[config.mk]
export PLATFORM = ihp-sg13g2
export DESIGN_NAME = shift_load_ctrl
export DESIGN_NICKNAME = d
export VERILOG_FILES = /design/src/rtl/shift_load_ctrl.sv
export SDC_FILE = /design/constraint.sdc
export NUM_CORES = 1
export LEC_CHECK = 0
export ABC_AREA = 1
export BUFFER_PORTS_ARGS = -buffer_cell sg13g2_buf_2
export CAP_MARGIN = 15
export CORE_MARGIN = 20
export CORE_UTILIZATION = 49
export CTS_CLUSTER_DIAMETER = 200
export DETAILED_ROUTE_END_ITERATION = 8
export PLACE_DENSITY = 0.86
export SYNTH_ARGS = -nofsm -noshare
export SYNTH_HDL_FRONTEND = slang
export SYNTH_SLANG_ARGS = --single-unit
export TNS_END_PERCENT = 50
[constraint.sdc]
create_clock -name clock -period 1.5 [get_ports clock]
set_clock_uncertainty 0.2 [all_clocks]
set_input_delay 0.075 -clock clock [delete_from_list [all_inputs] [get_ports clock]]
set_output_delay 0.075 -clock clock [all_outputs]
set_load 0.05 [all_outputs]
[src/rtl/shift_load_ctrl.sv]
// shift_load_ctrl
// Upstream sequencer for the nbit_shifter stage. It accepts parallel words on
// a valid/ready handshake and keeps one word in a pending buffer. For each
// word it drives the shifter through one load cycle, then shift_count shift
// cycles, then a one-cycle done pulse.
//
// Parameters:
//   n           data width (must match the downstream shifter)
//   shift_count shift cycles per word, 1..255
// Ports:
//   clock       rising-edge clock
//   reset       asynchronous, active-low reset
//   in_valid    upstream word present
//   in_data     upstream word
//   in_ready    pending buffer empty (accept on in_valid & in_ready)
//   pause       freezes shifting while 1 (only effective in SHIFT)
//   inp         word driven to the shifter, stable from LOAD to next drain
//   load        shifter parallel-load strobe
//   shift_ena   shifter shift enable
//   busy        sequencer is not idle
//   done        one-cycle pulse after the last shift cycle of a word
//   word_count  completed words, wraps 255 -> 0
module shift_load_ctrl #(
  parameter int n           = 16,
  parameter int shift_count = 16
) (
  input  logic         clock,
  input  logic         reset,
  input  logic         in_valid,
  input  logic [n-1:0] in_data,
  output logic         in_ready,
  input  logic         pause,
  output logic [n-1:0] inp,
  output logic         load,
  output logic         shift_ena,
  output logic         busy,
  output logic         done,
  output logic [7:0]   word_count
);

  localparam int cw = $clog2(shift_count + 1);
  // Counter value seen on the final unpaused SHIFT edge.
  localparam logic [cw-1:0] last_cnt = cw'(shift_count - 1);

  typedef enum logic [1:0] {IDLE, LOAD, SHIFT, DONE} state_t;

  state_t         state;
  logic [n-1:0]   buf_data;
  logic           buf_full;
  logic [cw-1:0]  cnt;
  logic           accept;
  logic           drain;

  // Gated by reset so no word can be offered as accepted while in reset.
  assign in_ready = reset & ~buf_full;
  assign accept   = in_valid & in_ready;
  // A pending word is moved to the shifter from IDLE, or straight out of DONE
  // for back-to-back words. accept and drain never coincide: accept needs an
  // empty buffer, drain needs a full one.
  assign drain    = buf_full & ((state == IDLE) | (state == DONE));

  always_ff @(posedge clock or negedge reset) begin
    if (!reset) begin
      state      <= IDLE;
      buf_data   <= '0;
      buf_full   <= 1'b0;
      cnt        <= '0;
      inp        <= '0;
      word_count <= '0;
    end else begin
      // NOTE: non-blocking assignments here so every register sees the
      // pre-edge value of the others, independent of statement order.
      if (accept) begin
        buf_data <= in_data;
        buf_full <= 1'b1;
      end else if (drain) begin
        buf_full <= 1'b0;
      end

      case (state)
        IDLE, DONE: begin
          if (drain) begin
            state <= LOAD;
            inp   <= buf_data;
            cnt   <= '0;
          end else begin
            state <= IDLE;
          end
        end
        LOAD: state <= SHIFT;
        SHIFT: begin
          if (!pause) begin
            cnt <= cnt + 1'b1;
            if (cnt == last_cnt) begin
              state      <= DONE;
              word_count <= word_count + 8'd1;
            end
          end
        end
        default: state <= IDLE;
      endcase
    end
  end

  // The shifter gives load priority, so shift_ena is also high during LOAD.
  assign load      = (state == LOAD);
  assign shift_ena = (state == LOAD) | ((state == SHIFT) & ~pause);
  assign busy      = (state != IDLE);
  assign done      = (state == DONE);

endmodule

# Word level (Yosys, flattened, before mapping)
# Cells that the tools add are included.
[op_classes] addsub=2 n_eq_ne=7 n_bitwise=8 muxes=9 n_reduce_logical=9
[op_table] operator="2-to-1 mux 5 bit" count=2
[op_table] operator="case mux 5 bit (2 select lines)" count=1
[op_table] operator="adder 8 x 1 -> 8 bit (second input constant)" count=1
[op_table] operator="inequality test 2 bit (second input constant)" count=3
[op_table] operator="case mux 2 bit (3 select lines)" count=1
[op_table] operator="AND reduction 3 bit" count=2
[op_table] operator="nonzero test 2 bit" count=3
[op_table] operator="adder 5 x 1 -> 5 bit (second input constant)" count=1
[op_table] operator="== test 5 x 4 -> 1 bit (second input constant)" count=1
[op_table] operator="AND 1 bit" count=4
[op_table] operator="== test 2 bit (second input constant)" count=2
[op_table] operator="2-to-1 mux 2 bit" count=2
[op_table] operator="AND reduction 2 bit" count=2
[op_table] operator="2-to-1 mux 1 bit" count=3
[op_table] operator="== test 2 x 1 -> 1 bit (second input constant)" count=1
[op_table] operator="zero test 2 bit" count=1
[op_table] operator="NOT 1 bit" count=2
[op_table] operator="bitwise OR 1 bit" count=2
[op_table] operator="OR reduction 2 bit" count=1
[word_totals] input_bits=20 out_inout_bits=29 ff_bits=48 elab_cells=41

# Logic depth before layout (Yosys ltp)
# Gate-level depths: netlist of run 1.
[depth] ltp_word=5 depth_mapped=8 mapped_depth_nobuf=8

# Worst setup path after synthesis of run 1
# Ideal clock, no wire load.
[synth_path] path_type="reg-to-reg" startpoint="register buf_full" endpoint="register buf_data[10]" path_slack_ps=127 t_arrival_ps=1056 n_path_buf=2 setup_time_ps=118 path_stages_with_launch=6 synth_period_minus_slack_ps=1373 required_ps=1182 path_cell_list="dfrbpq_1 > nor2b_1 > nand2_1 > buf_2 > buf_2 > mux2_1"
[synth_between] elab_chain_cells=3
[synth_lines] item="start: declaration" line="49" text="logic buf_full;"
[synth_lines] item="start signal: assignment" line="66" text="buf_full <= 1'b0;"
[synth_lines] item="start signal: assignment" line="75" text="buf_full <= 1'b1;"
[synth_lines] item="start signal: assignment" line="77" text="buf_full <= 1'b0;"
[synth_lines] item="NOT 1 bit" line="55" text="assign in_ready = reset & ~buf_full;"
[synth_lines] item="AND 1 bit" line="55"
[synth_lines] item="via in_ready" line="31" text="output logic in_ready,"
[synth_lines] item="AND 1 bit" line="56" text="assign accept = in_valid & in_ready;"
[synth_lines] item="end signal: assignment" line="74" text="buf_data <= in_data;"
[synth_lines] item="end: declaration" line="48" text="logic [n-1:0] buf_data;"
# The timed path passes the listed nets, and every way through them passes these cells.
# A chain may end at the register's enable or synchronous reset.

# Worst setup path after layout of run 1
[layout_path] startpoint="register state[1]" endpoint="register inp[3]"
[layout_between] elab_chain_cells=4 elab_cells_between_ends=6 classes_between="eq/ne: 1; bitwise: 2; reduce/logical: 3"
[layout_lines] item="start: declaration" line="47" text="state_t state;"
[layout_lines] item="start signal: assignment" line="64" text="state <= IDLE;"
[layout_lines] item="start signal: assignment" line="83" text="state <= LOAD;"
[layout_lines] item="start signal: assignment" line="87" text="state <= IDLE;"
[layout_lines] item="== test 2 bit or zero test 2 bit (tied branches)" line="60, 80"
[layout_lines] item="bitwise OR 1 bit" line="60" text="assign drain = buf_full & ((state == IDLE) | (state == DONE));"
[layout_lines] item="AND 1 bit" line="60"
[layout_lines] item="AND reduction 2 bit (no source line) *"
[layout_lines] item="end signal: assignment" line="84" text="inp <= buf_data;"
[layout_lines] item="end: declaration" line="33" text="output logic [n-1:0] inp,"
# Every way passes the cells marked *; elsewhere a longest branch is shown, timed or not.

==> results.yml, run 1 <==
route:
  drc: 0
  avgRoutedWirePerCell_um: 25.2
  routed_via_density: 5.31
  first_pass_iters: 3
  routed_wl_um: 6070
  via_count: 1279
  drtIter0Drc: 73
  antenna_left: 0
clock_network:
  cts_buffers: 9
  cts_tree: "done"
  clk_pin_slew_ns: 0.05
  clock_latency_ns: 0.23
  root_buffer: "buf_4"
  cts_setup_buffers: 0
  cts_sinks: 48
  clock_path_buffers: 2
  h-tree-depth: 3
logic_synthesis:
  synth_ff_type: "dfrbpq_1"
  synth-seq-cells: 48
  synthTopCellsByArea: "dfrbpq_1 66%, mux2_1 15%, nand2_1 2.7%"
  syn-num-nets: 176
  yosysMostFrequentCell: "dfrbpq_1"
  synthTopCellsByCount: "48 x dfrbpq_1, 30 x mux2_1, 13 x nand2_1"
  yosysSeqAreaShare_pct: 66.2
  yosysTopAreaCell: "dfrbpq_1"
  postSynthAreaPerCell_um2: 22.8
  yosysUniqueCellTypes: 20
  synth.cell_area_um2: 3550
  netlist.area_leader.share_pct: 66.2
  synth.yosys.warnings: 1
  syn_inst: 156
sta:
  rsz0062_at_grt: "no"
  hold_viol_final: 0
  setup_violations: 0
  finalCritPeriodShare_pct: 89.8
  tns_ns: 0
  drv_fanout: 0
  post-route-min-period_ns: 1.35
  tightest_slew_ns: 0.228
  clock.fmax_mhz: 742
  drv_slew: 0
  maxSlewHeadroom_pct: 90.9
die:
  tap-cell-count: 0
  ios: 49
  initial_core_util_pct: 52.7
  die_y_um: 125
  coreArea_um2: 6740
  fp-row-count: 21
  die_area_um2: 15700
  dieWidth_um: 125
worst_setup_path:
  end_kind: "flop"
  startpoint: "state[1]"
  cp-start-kind: "flop"
  r2r_start: "state[1]"
  cp.arrival_ns: 1.26
  cp_max_fo: 8
  setup.worst_path.class: "reg -> reg"
  cp.required_ns: 1.41
global_routing:
  antenna_found_initial: 0
  grt_max_degree: 9
  grt_usage_pct: 5.52
  grt_pass1_wl_um: 9400
  grt_overflow: 0
  grt_pass1_vias: 1430
placed_design:
  portBuffers: 48
  placed_cells: 212
  dp_hpwl_um: 4630
  place.gp.congestion: 0.548
power_and_ir_drop:
  powerDensity_nw_per_um2: 1000
  total_power_mw: 4.53
  vdd_drop_max_mv: 5.21
  p_leak_nw: 176
outcome:
  status: "completed"
run:
  drv_cap: 0
hold_path:
  hold_class: "in -> async"
finish:
  layout-drive-gt1-share_pct: 27.4
  diodes: 0
  areaGrowthSynthToFinish_pct: 26.9
  fillers: 308
  num-nets-final: 263
  final_cells: 241
==> state kept, by name (all words and copies together) (netlist names) <==
name	flops
buf_data	16
buf_full	1
cnt	5
inp	16
state	2
word_count	8
==> worst max-delay path, cell delays in order, from the launching register on <==
cell      delay, ns
dfrbpq_1       0.24
nand2b_1       0.11
nand2_1        0.09
nand2_1        0.14
buf_1          0.24
mux2_1         0.21
==> power by group <==
group / internal [mW] / switching, mW / total [mW]
registers: 2.45 / 0.198 / 2.65
logic: 0.582 / 0.819 / 1.40
clock network: 0.220 / 0.257 / 0.477
total: 3.25 / 1.27 / 4.53
==> cell families (layout without fill, tap and decap cells) <==
kind of cell | after synthesis | in the layout | share of synthesized area [%]
DFF | 48 | 48 | 66.2
and+or+nand+nor | 45 | 45 | 10.5
muxes | 30 | 30 | 15.3
buffers and inverters | 18 | 103 | 3.37
AOI/OAI and AO/OA | 10 | 10 | 2.55
xor gates and xnor gates | 5 | 5 | 2.04
==> routing by layer <==
metal / wire length [µm] / GRT usage [%] / vias to the layer above
Metal1: - / - / 721
Metal2: 3210 / 13.5 / 558
Metal3: 2860 / 9.12 / 0
Metal4: 0 / 0 / 0
Metal5: 0 / 0 / -
==> placed cells by master, fill, tap and decap left out <==
cell type	instances
nor3_1	2
a21oi_1	6
nor2b_1	5
and2_1	1
xnor2_1	3
mux2_1	30
o21ai_1	4
nor2_1	11
dlygate4sd3_1	20
dfrbpq_1	48
buf_4	10
nand4_1	1
nand2b_1	2
inv_4	1
nand2_2	3
buf_2	49
nand3_1	6
nand2_1	12
inv_2	1
buf_1	10
xor2_1	2
nor2_2	2
inv_1	12
==> what timing repair did <==
| item | 4_1_cts | 5_1_grt |
|---|---|---|
| hold buffers | 19 | 1 |
| hold endpoints to repair | 23 | 3 |
| resized for setup | 0 | 1 |
| endpoints found under the setup margin | 0 | 1 |
==> layout make-up <==
class                      instances  area [µm²]  area share (%)
timing repair buffer              80         858            19.0
clock buffer                       9         131            2.90
inverter                          14        83.5            1.85
sequential                        48        2350            52.2
multi-input combinational         90        1090            24.1
==> stage by stage <==
stage | setup slack, ns | cell area [µm²] | hold WS (ns) | utilization (%)
after floorplan | 0.127 | 3550 | -0.0280 | -
after global placement | 0.232 | 4050 | 0.0545 | 60.0
after detailed placement | 0.164 | 4050 | 0.0624 | 60.0
after CTS | 0.0617 | 4490 | 0.0439 | 66.6
after global routing | 0.0513 | 4510 | 0.0438 | 66.9
final | 0.153 | 4510 | 0.0375 | 66.9
==> final timing paths <==
check	to	slack, ns	cells after the start
min in group clock	cnt[1]	0.10	2
max	inp[3]	0.15	5
max in group asynchronous	buf_data[9]	0.53	4
max reg2reg	inp[3]	0.15	5
min	inp[7]	0.04	2
min reg2reg	cnt[1]	0.10	2
(Power assumes the default switching activity.)
==> run 2, diff against run 1 <==
--- a/config.mk
+++ b/config.mk
@@ -9,10 +9,10 @@
 export BUFFER_PORTS_ARGS = -buffer_cell sg13g2_buf_2
 export CAP_MARGIN = 15
 export CORE_MARGIN = 20
-export CORE_UTILIZATION = 49
+export CORE_UTILIZATION = 40
 export CTS_CLUSTER_DIAMETER = 200
 export DETAILED_ROUTE_END_ITERATION = 8
-export PLACE_DENSITY = 0.86
+export PLACE_DENSITY = 0.74
 export SYNTH_ARGS = -nofsm -noshare
 export SYNTH_HDL_FRONTEND = slang
 export SYNTH_SLANG_ARGS = --single-unit
==> run 2 against run 1 <==
Worst hold slack better by 0.054 ns. Combinational power about the same. Via count up 1.1%. Core utilization down 14 points. Sequential power about the same. Register-to-register slack better by 0.09 ns. Setup slack worse by 0.042 ns. Power down 0.45%. Largest power group unchanged. Largest cell class unchanged. Maximum frequency down 3.0%. Wire length up 0.86%. Final area up 0.32%. Sequential cell count unchanged.
==> results.yml, run 2 (synthesis gave the netlist of run 1 again) <==
hold_path:
  hold_path_end: "word_count[2]"
  whs_path_depth: 1
  hold_class: "reg -> reg"
  min_from: "word_count[2]"
finish:
  fillers: 451
  final_common_cell: "buf_2"
  final_area_um2: 4520
  num-nets-final: 266
  final_core_util_pct: 53.0
  final_cells: 244
  diodes: 0
  reg_top3: "buf_data (16), inp (16), word_count (8)"
  layout_common_cells: "49 x buf_2, 48 x dfrbpq_1, 30 x mux2_1, 20 x dlygate4sd3_1, 14 x buf_1"
  layout-drive-gt1-share_pct: 26.6
  areaGrowthSynthToFinish_pct: 27.3
worst_setup_path:
  end_kind: "flop"
  crit_path_top_delay_cell: "dlygate4sd3_1"
  reg2reg_depth: 5
  cp_max_fo: 6
  r2r_end: "inp[1]"
  cp.required_ns: 1.41
  setup.worst_path.class: "in -> reg"
  r2r_start: "state[1]"
  slowest_delay_ns: 0.39
  startpoint: "reset"
  crit_top_cell: "dlygate4sd3_1"
  cp_cell_sequence: "dlygate4sd3_1, buf_2, nor2b_1, nand2_2, nor2_1, dlygate4sd3_1, a21oi_1"
  regToRegSetupSlack_ns: 0.24
  cp-start-kind: "primary input"
  cp.arrival_ns: 1.30
route:
  drc: 0
  antenna_left: 0
  via_count: 1293
  drt-metal2-wl_um: 3620
  avgRoutedWirePerCell_um: 25.1
  metal4WireLength_um: 17
  drtIter0Drc: 46
  routed_wl_um: 6120
  wl_metal3_um: 2490
  first_pass_iters: 3
  routed_via_density: 5.30
clock_network:
  cts_tree: "done"
  clock_latency_ns: 0.23
  cts_sinks: 48
  h-tree-depth: 3
  cts_buffers: 9
  clock_path_buffers: 2
  root_buffer: "buf_4"
  clk_pin_slew_ns: 0.05
run:
  drv_cap: 0
global_routing:
  grt_max_degree: 9
  grt_pass1_vias: 1441
  grt_overflow: 0
  grt_usage_pct: 4.99
  grt_pass1_wl_um: 9640
  antenna_found_initial: 0
sta:
  post-route-min-period_ns: 1.39
  tightest_slew_ns: 0.231
  clock.fmax_mhz: 720
  tns_ns: 0
  maxSlewHeadroom_pct: 90.8
  hold_viol_final: 0
  rsz0062_at_grt: "no"
  hold-worst-slack_ns: 0.0917
  finalCritPeriodShare_pct: 92.6
  drv_fanout: 0
  setup_violations: 0
  worst_slack_ns: 0.111
  drv_slew: 0
power_and_ir_drop:
  vdd_drop_max_mv: 12.2
  total_power_mw: 4.51
  p_leak_nw: 285
  powerDensity_nw_per_um2: 997
die:
  ios: 49
  dieWidth_um: 134
  initial_core_util_pct: 41.6
  tap-cell-count: 0
  fp-row-count: 24
  coreArea_um2: 8530
  die_y_um: 134
  die_area_um2: 18000
placed_design:
  portBuffers: 48
  placed_cells: 213
  post-place-ws_ns: 0.231
  placed_cell_area_um2: 4050
  place.gp.congestion: 0.497
  dp_hpwl_um: 4600
outcome:
  status: "completed"
-- run 2: layout make-up --
| class | count | area [µm²] | share of cell area [%] |
|---|---|---|---|
| Timing Repair Buffer | 83 | 873 | 19.3 |
| Clock buffer | 9 | 131 | 2.89 |
| Inverter | 14 | 83.5 | 1.85 |
| Multi-Input combinational cell | 90 | 1090 | 24.0 |
| Sequential cell | 48 | 2350 | 52.0 |
-- run 2: worst max-delay path by stage --
stage,to,slack (ns)
5_1_grt,buf_data[9],0.06
4_1_cts,buf_data[9],0.06
3_3_place_gp,inp[8],0.28
2_1_floorplan,buf_data[10],0.13
6_report,buf_data[9],0.11
3_5_place_dp,inp[1],0.23
-- run 2: critical path, delay by kind of cell --
kind | cells | cell delay (ns)
compound gates | 1 | 0.03
buf+inv | 3 | 0.85
simple gates | 3 | 0.34
-- run 2: routing by layer --
layer   track usage [%]  vias to the layer above  share of wire [%]
Metal2             13.6                      558                 59
Metal3             7.21                        7                 41
Metal4                0                        0               0.28
Metal1                -                      728                  -
Metal5                0                        -                  0
-- run 2: where the power goes --
part	switching, mW	total, mW	internal, mW
Combinational	0.816	1.39	0.573
Clock	0.261	0.481	0.220
Sequential	0.187	2.64	2.45
Total	1.26	4.51	3.24
-- run 2: what timing repair did --
action                                  CTS  global route
endpoints found under the setup margin    0             1
hold buffers                             20             0
setup buffers                             0             2
resized for setup                         0             1
endpoints found under the hold margin    23             0
==> run 3, diff against run 2 <==
--- a/config.mk
+++ b/config.mk
@@ -8,11 +8,13 @@
 export ABC_AREA = 1
 export BUFFER_PORTS_ARGS = -buffer_cell sg13g2_buf_2
 export CAP_MARGIN = 15
+export CELL_PAD_IN_SITES_DETAIL_PLACEMENT = 1
+export CELL_PAD_IN_SITES_GLOBAL_PLACEMENT = 1
 export CORE_MARGIN = 20
 export CORE_UTILIZATION = 40
 export CTS_CLUSTER_DIAMETER = 200
 export DETAILED_ROUTE_END_ITERATION = 8
-export PLACE_DENSITY = 0.74
+export PLACE_DENSITY = 0.85
 export SYNTH_ARGS = -nofsm -noshare
 export SYNTH_HDL_FRONTEND = slang
 export SYNTH_SLANG_ARGS = --single-unit
==> run 3 against run 2 <==
Non-clock buffer count shrank 3. Global-route usage grew 0.28 points. Maximum frequency shrank 3.4%. Setup slack lost 0.048 ns. Critical path type unchanged. Die area is the same. Critical endpoint is now buf_data[4]. Core utilization shrank 0.36 points. Wire length grew 6.2%. Register-to-register slack lost 0.12 ns. Largest cell class unchanged. Critical path depth shrank 1. Sequential cell count is the same. Clock-buffer cell count is the same.
==> results.yml, run 3 (synthesis gave the netlist of run 1 again) <==
clock_network:
  clk_pin_slew_ns: 0.04
  cts_tree: "done"
  clock_path_buffers: 2
  cts_sinks: 48
  root_buffer: "buf_4"
  cts_buffers: 9
  clock_latency_ns: 0.23
  cts_setup_buffers: 0
  h-tree-depth: 3
finish:
  ff_latch_area_um2: 2350
  diodes: 0
  num-nets-final: 263
  multiInputGateArea_um2: 1090
  final_common_cell: "buf_2"
  layout_common_cells: "49 x buf_2, 48 x dfrbpq_1, 30 x mux2_1, 19 x dlygate4sd3_1"
  fillers: 529
  layout-drive-gt1-share_pct: 27.0
  reg_top3: "buf_data (16), inp (16), word_count (8)"
  areaGrowthSynthToFinish_pct: 26.5
sta:
  clock.fmax_mhz: 696
  tightest_slew_ns: 0.260
  post-route-min-period_ns: 1.44
  tns_ns: 0
  setup_violations: 0
  hold_viol_final: 0
  finalCritPeriodShare_pct: 95.8
  maxSlewHeadroom_pct: 89.6
  hold-worst-slack_ns: 0.0121
  drv_fanout: 0
  rsz0062_at_grt: "no"
  worst_slack_ns: 0.0626
  drv_slew: 0
placed_design:
  portBuffers: 48
  place.gp.congestion: 0.547
  post-place-ws_ns: 0.121
  dp_hpwl_um: 5040
power_and_ir_drop:
  p_sw_share_pct: 28.2
  vdd_drop_max_mv: 8.36
  powerDensity_nw_per_um2: 1010
  power_frac_comb_pct: 31.0
  clkPwrFrac_pct: 10.5
  seqPwrFrac_pct: 58.4
  p_sw_mw: 1.28
  power.internal_mw: 3.25
  p_leak_nw: 264
  total_power_mw: 4.53
die:
  initial_core_util_pct: 41.6
  coreArea_um2: 8530
  dieWidth_um: 134
  die_area_um2: 18000
  ios: 49
  die_y_um: 134
  tap-cell-count: 0
  fp-row-count: 24
worst_setup_path:
  regToRegSetupSlack_ns: 0.12
  slowest_delay_ns: 0.37
  cp.required_ns: 1.41
  r2r_start: "state[1]"
  r2r_end: "inp[10]"
  cp-start-kind: "primary input"
  cp_cell_sequence: "dlygate4sd3_1, buf_2, nor2b_1, nand2_2, mux2_1, dlygate4sd3_1"
  crit_family: "buffers and inverters"
  reg2reg_depth: 6
  cp_max_fo: 7
  cp_num_buf_inv: 3
  crit_path_top_delay_cell: "dlygate4sd3_1"
  setup.worst_path.class: "in -> reg"
  crit_top_cell: "dlygate4sd3_1"
  cp.arrival_ns: 1.35
  end_kind: "flop"
route:
  via_count: 1321
  antenna_left: 0
  avgRoutedWirePerCell_um: 27.0
  drtIter0Drc: 47
  first_pass_iters: 4
  routed_via_density: 5.48
  routed_wl_um: 6500
  drc: 0
hold_path:
  hold_path_end: "buf_full"
  whs_path_depth: 4
  hold_class: "in -> reg"
  min_from: "in_valid"
global_routing:
  grt_usage_pct: 5.27
  grt_pass1_wl_um: 10200
  grt_overflow: 0
  antenna_found_initial: 0
  grt_pass1_vias: 1521
  grt_max_degree: 9
outcome:
  status: "completed"
run:
  drv_cap: 0
## run 3: metal layers
metal | part of all wire (%) | wire [µm] | GRT usage (%)
Metal2 | 53 | 3440 | 13.2
Metal3 | 47 | 3030 | 8.48
Metal4 | 0.57 | 37 | 0
Metal5 | 0 | 0 | 0
## run 3: worst reg2reg max path, stage by stage (launching register included)
cell and delay (ns):
dfrbpq_1 0.24, nand2b_1 0.11, nand2_1 0.09, nand2_1 0.09, buf_1 0.17, buf_2 0.19
mux2_1 0.18
## run 3: worst max-delay path by stage
stage          slack, ns  startpoint  cells past startpoint      endpoint
6_report            0.06       reset                      6   buf_data[4]
5_1_grt            0.008       reset                      6   buf_data[4]
4_1_cts             0.04       reset                      6   buf_data[4]
3_5_place_dp        0.12    state[1]                      6       inp[10]
3_3_place_gp        0.22    state[1]                      6       inp[11]
2_1_floorplan       0.13    buf_full                      5  buf_data[10]
## run 3: layout make-up
type                       count  share of cell area [%]
clock buffer                   9                    2.91
timing repair buffer          80                    18.7
inverter                      14                    1.86
sequential                    48                    52.3
multi-input combinational     90                    24.2
## run 3: per-stage QoR
stage,cells,instance area [µm²],util (%)
floorplan,156,3550,-
global placement,213,4050,47.4
detailed placement,213,4050,47.4
CTS,241,4490,52.6
global route,241,4490,52.6
finish,241,4490,52.6
## run 3: power groups by stage
stage	logic [mW]	registers, mW	clock network [mW]
3_3_place_gp	1.35	2.67	0
2_1_floorplan	0.635	2.99	0
3_5_place_dp	1.38	2.68	0
6_report	1.41	2.65	0.478
4_1_cts	1.42	2.66	0.498
5_1_grt	1.51	2.70	0.545
## run 3: what timing repair did
action                                  CTS  global route
hold buffers                             19             0
endpoints found under the hold margin    25             0
gates resized for setup                   0             1
endpoints found under the setup margin    0             1
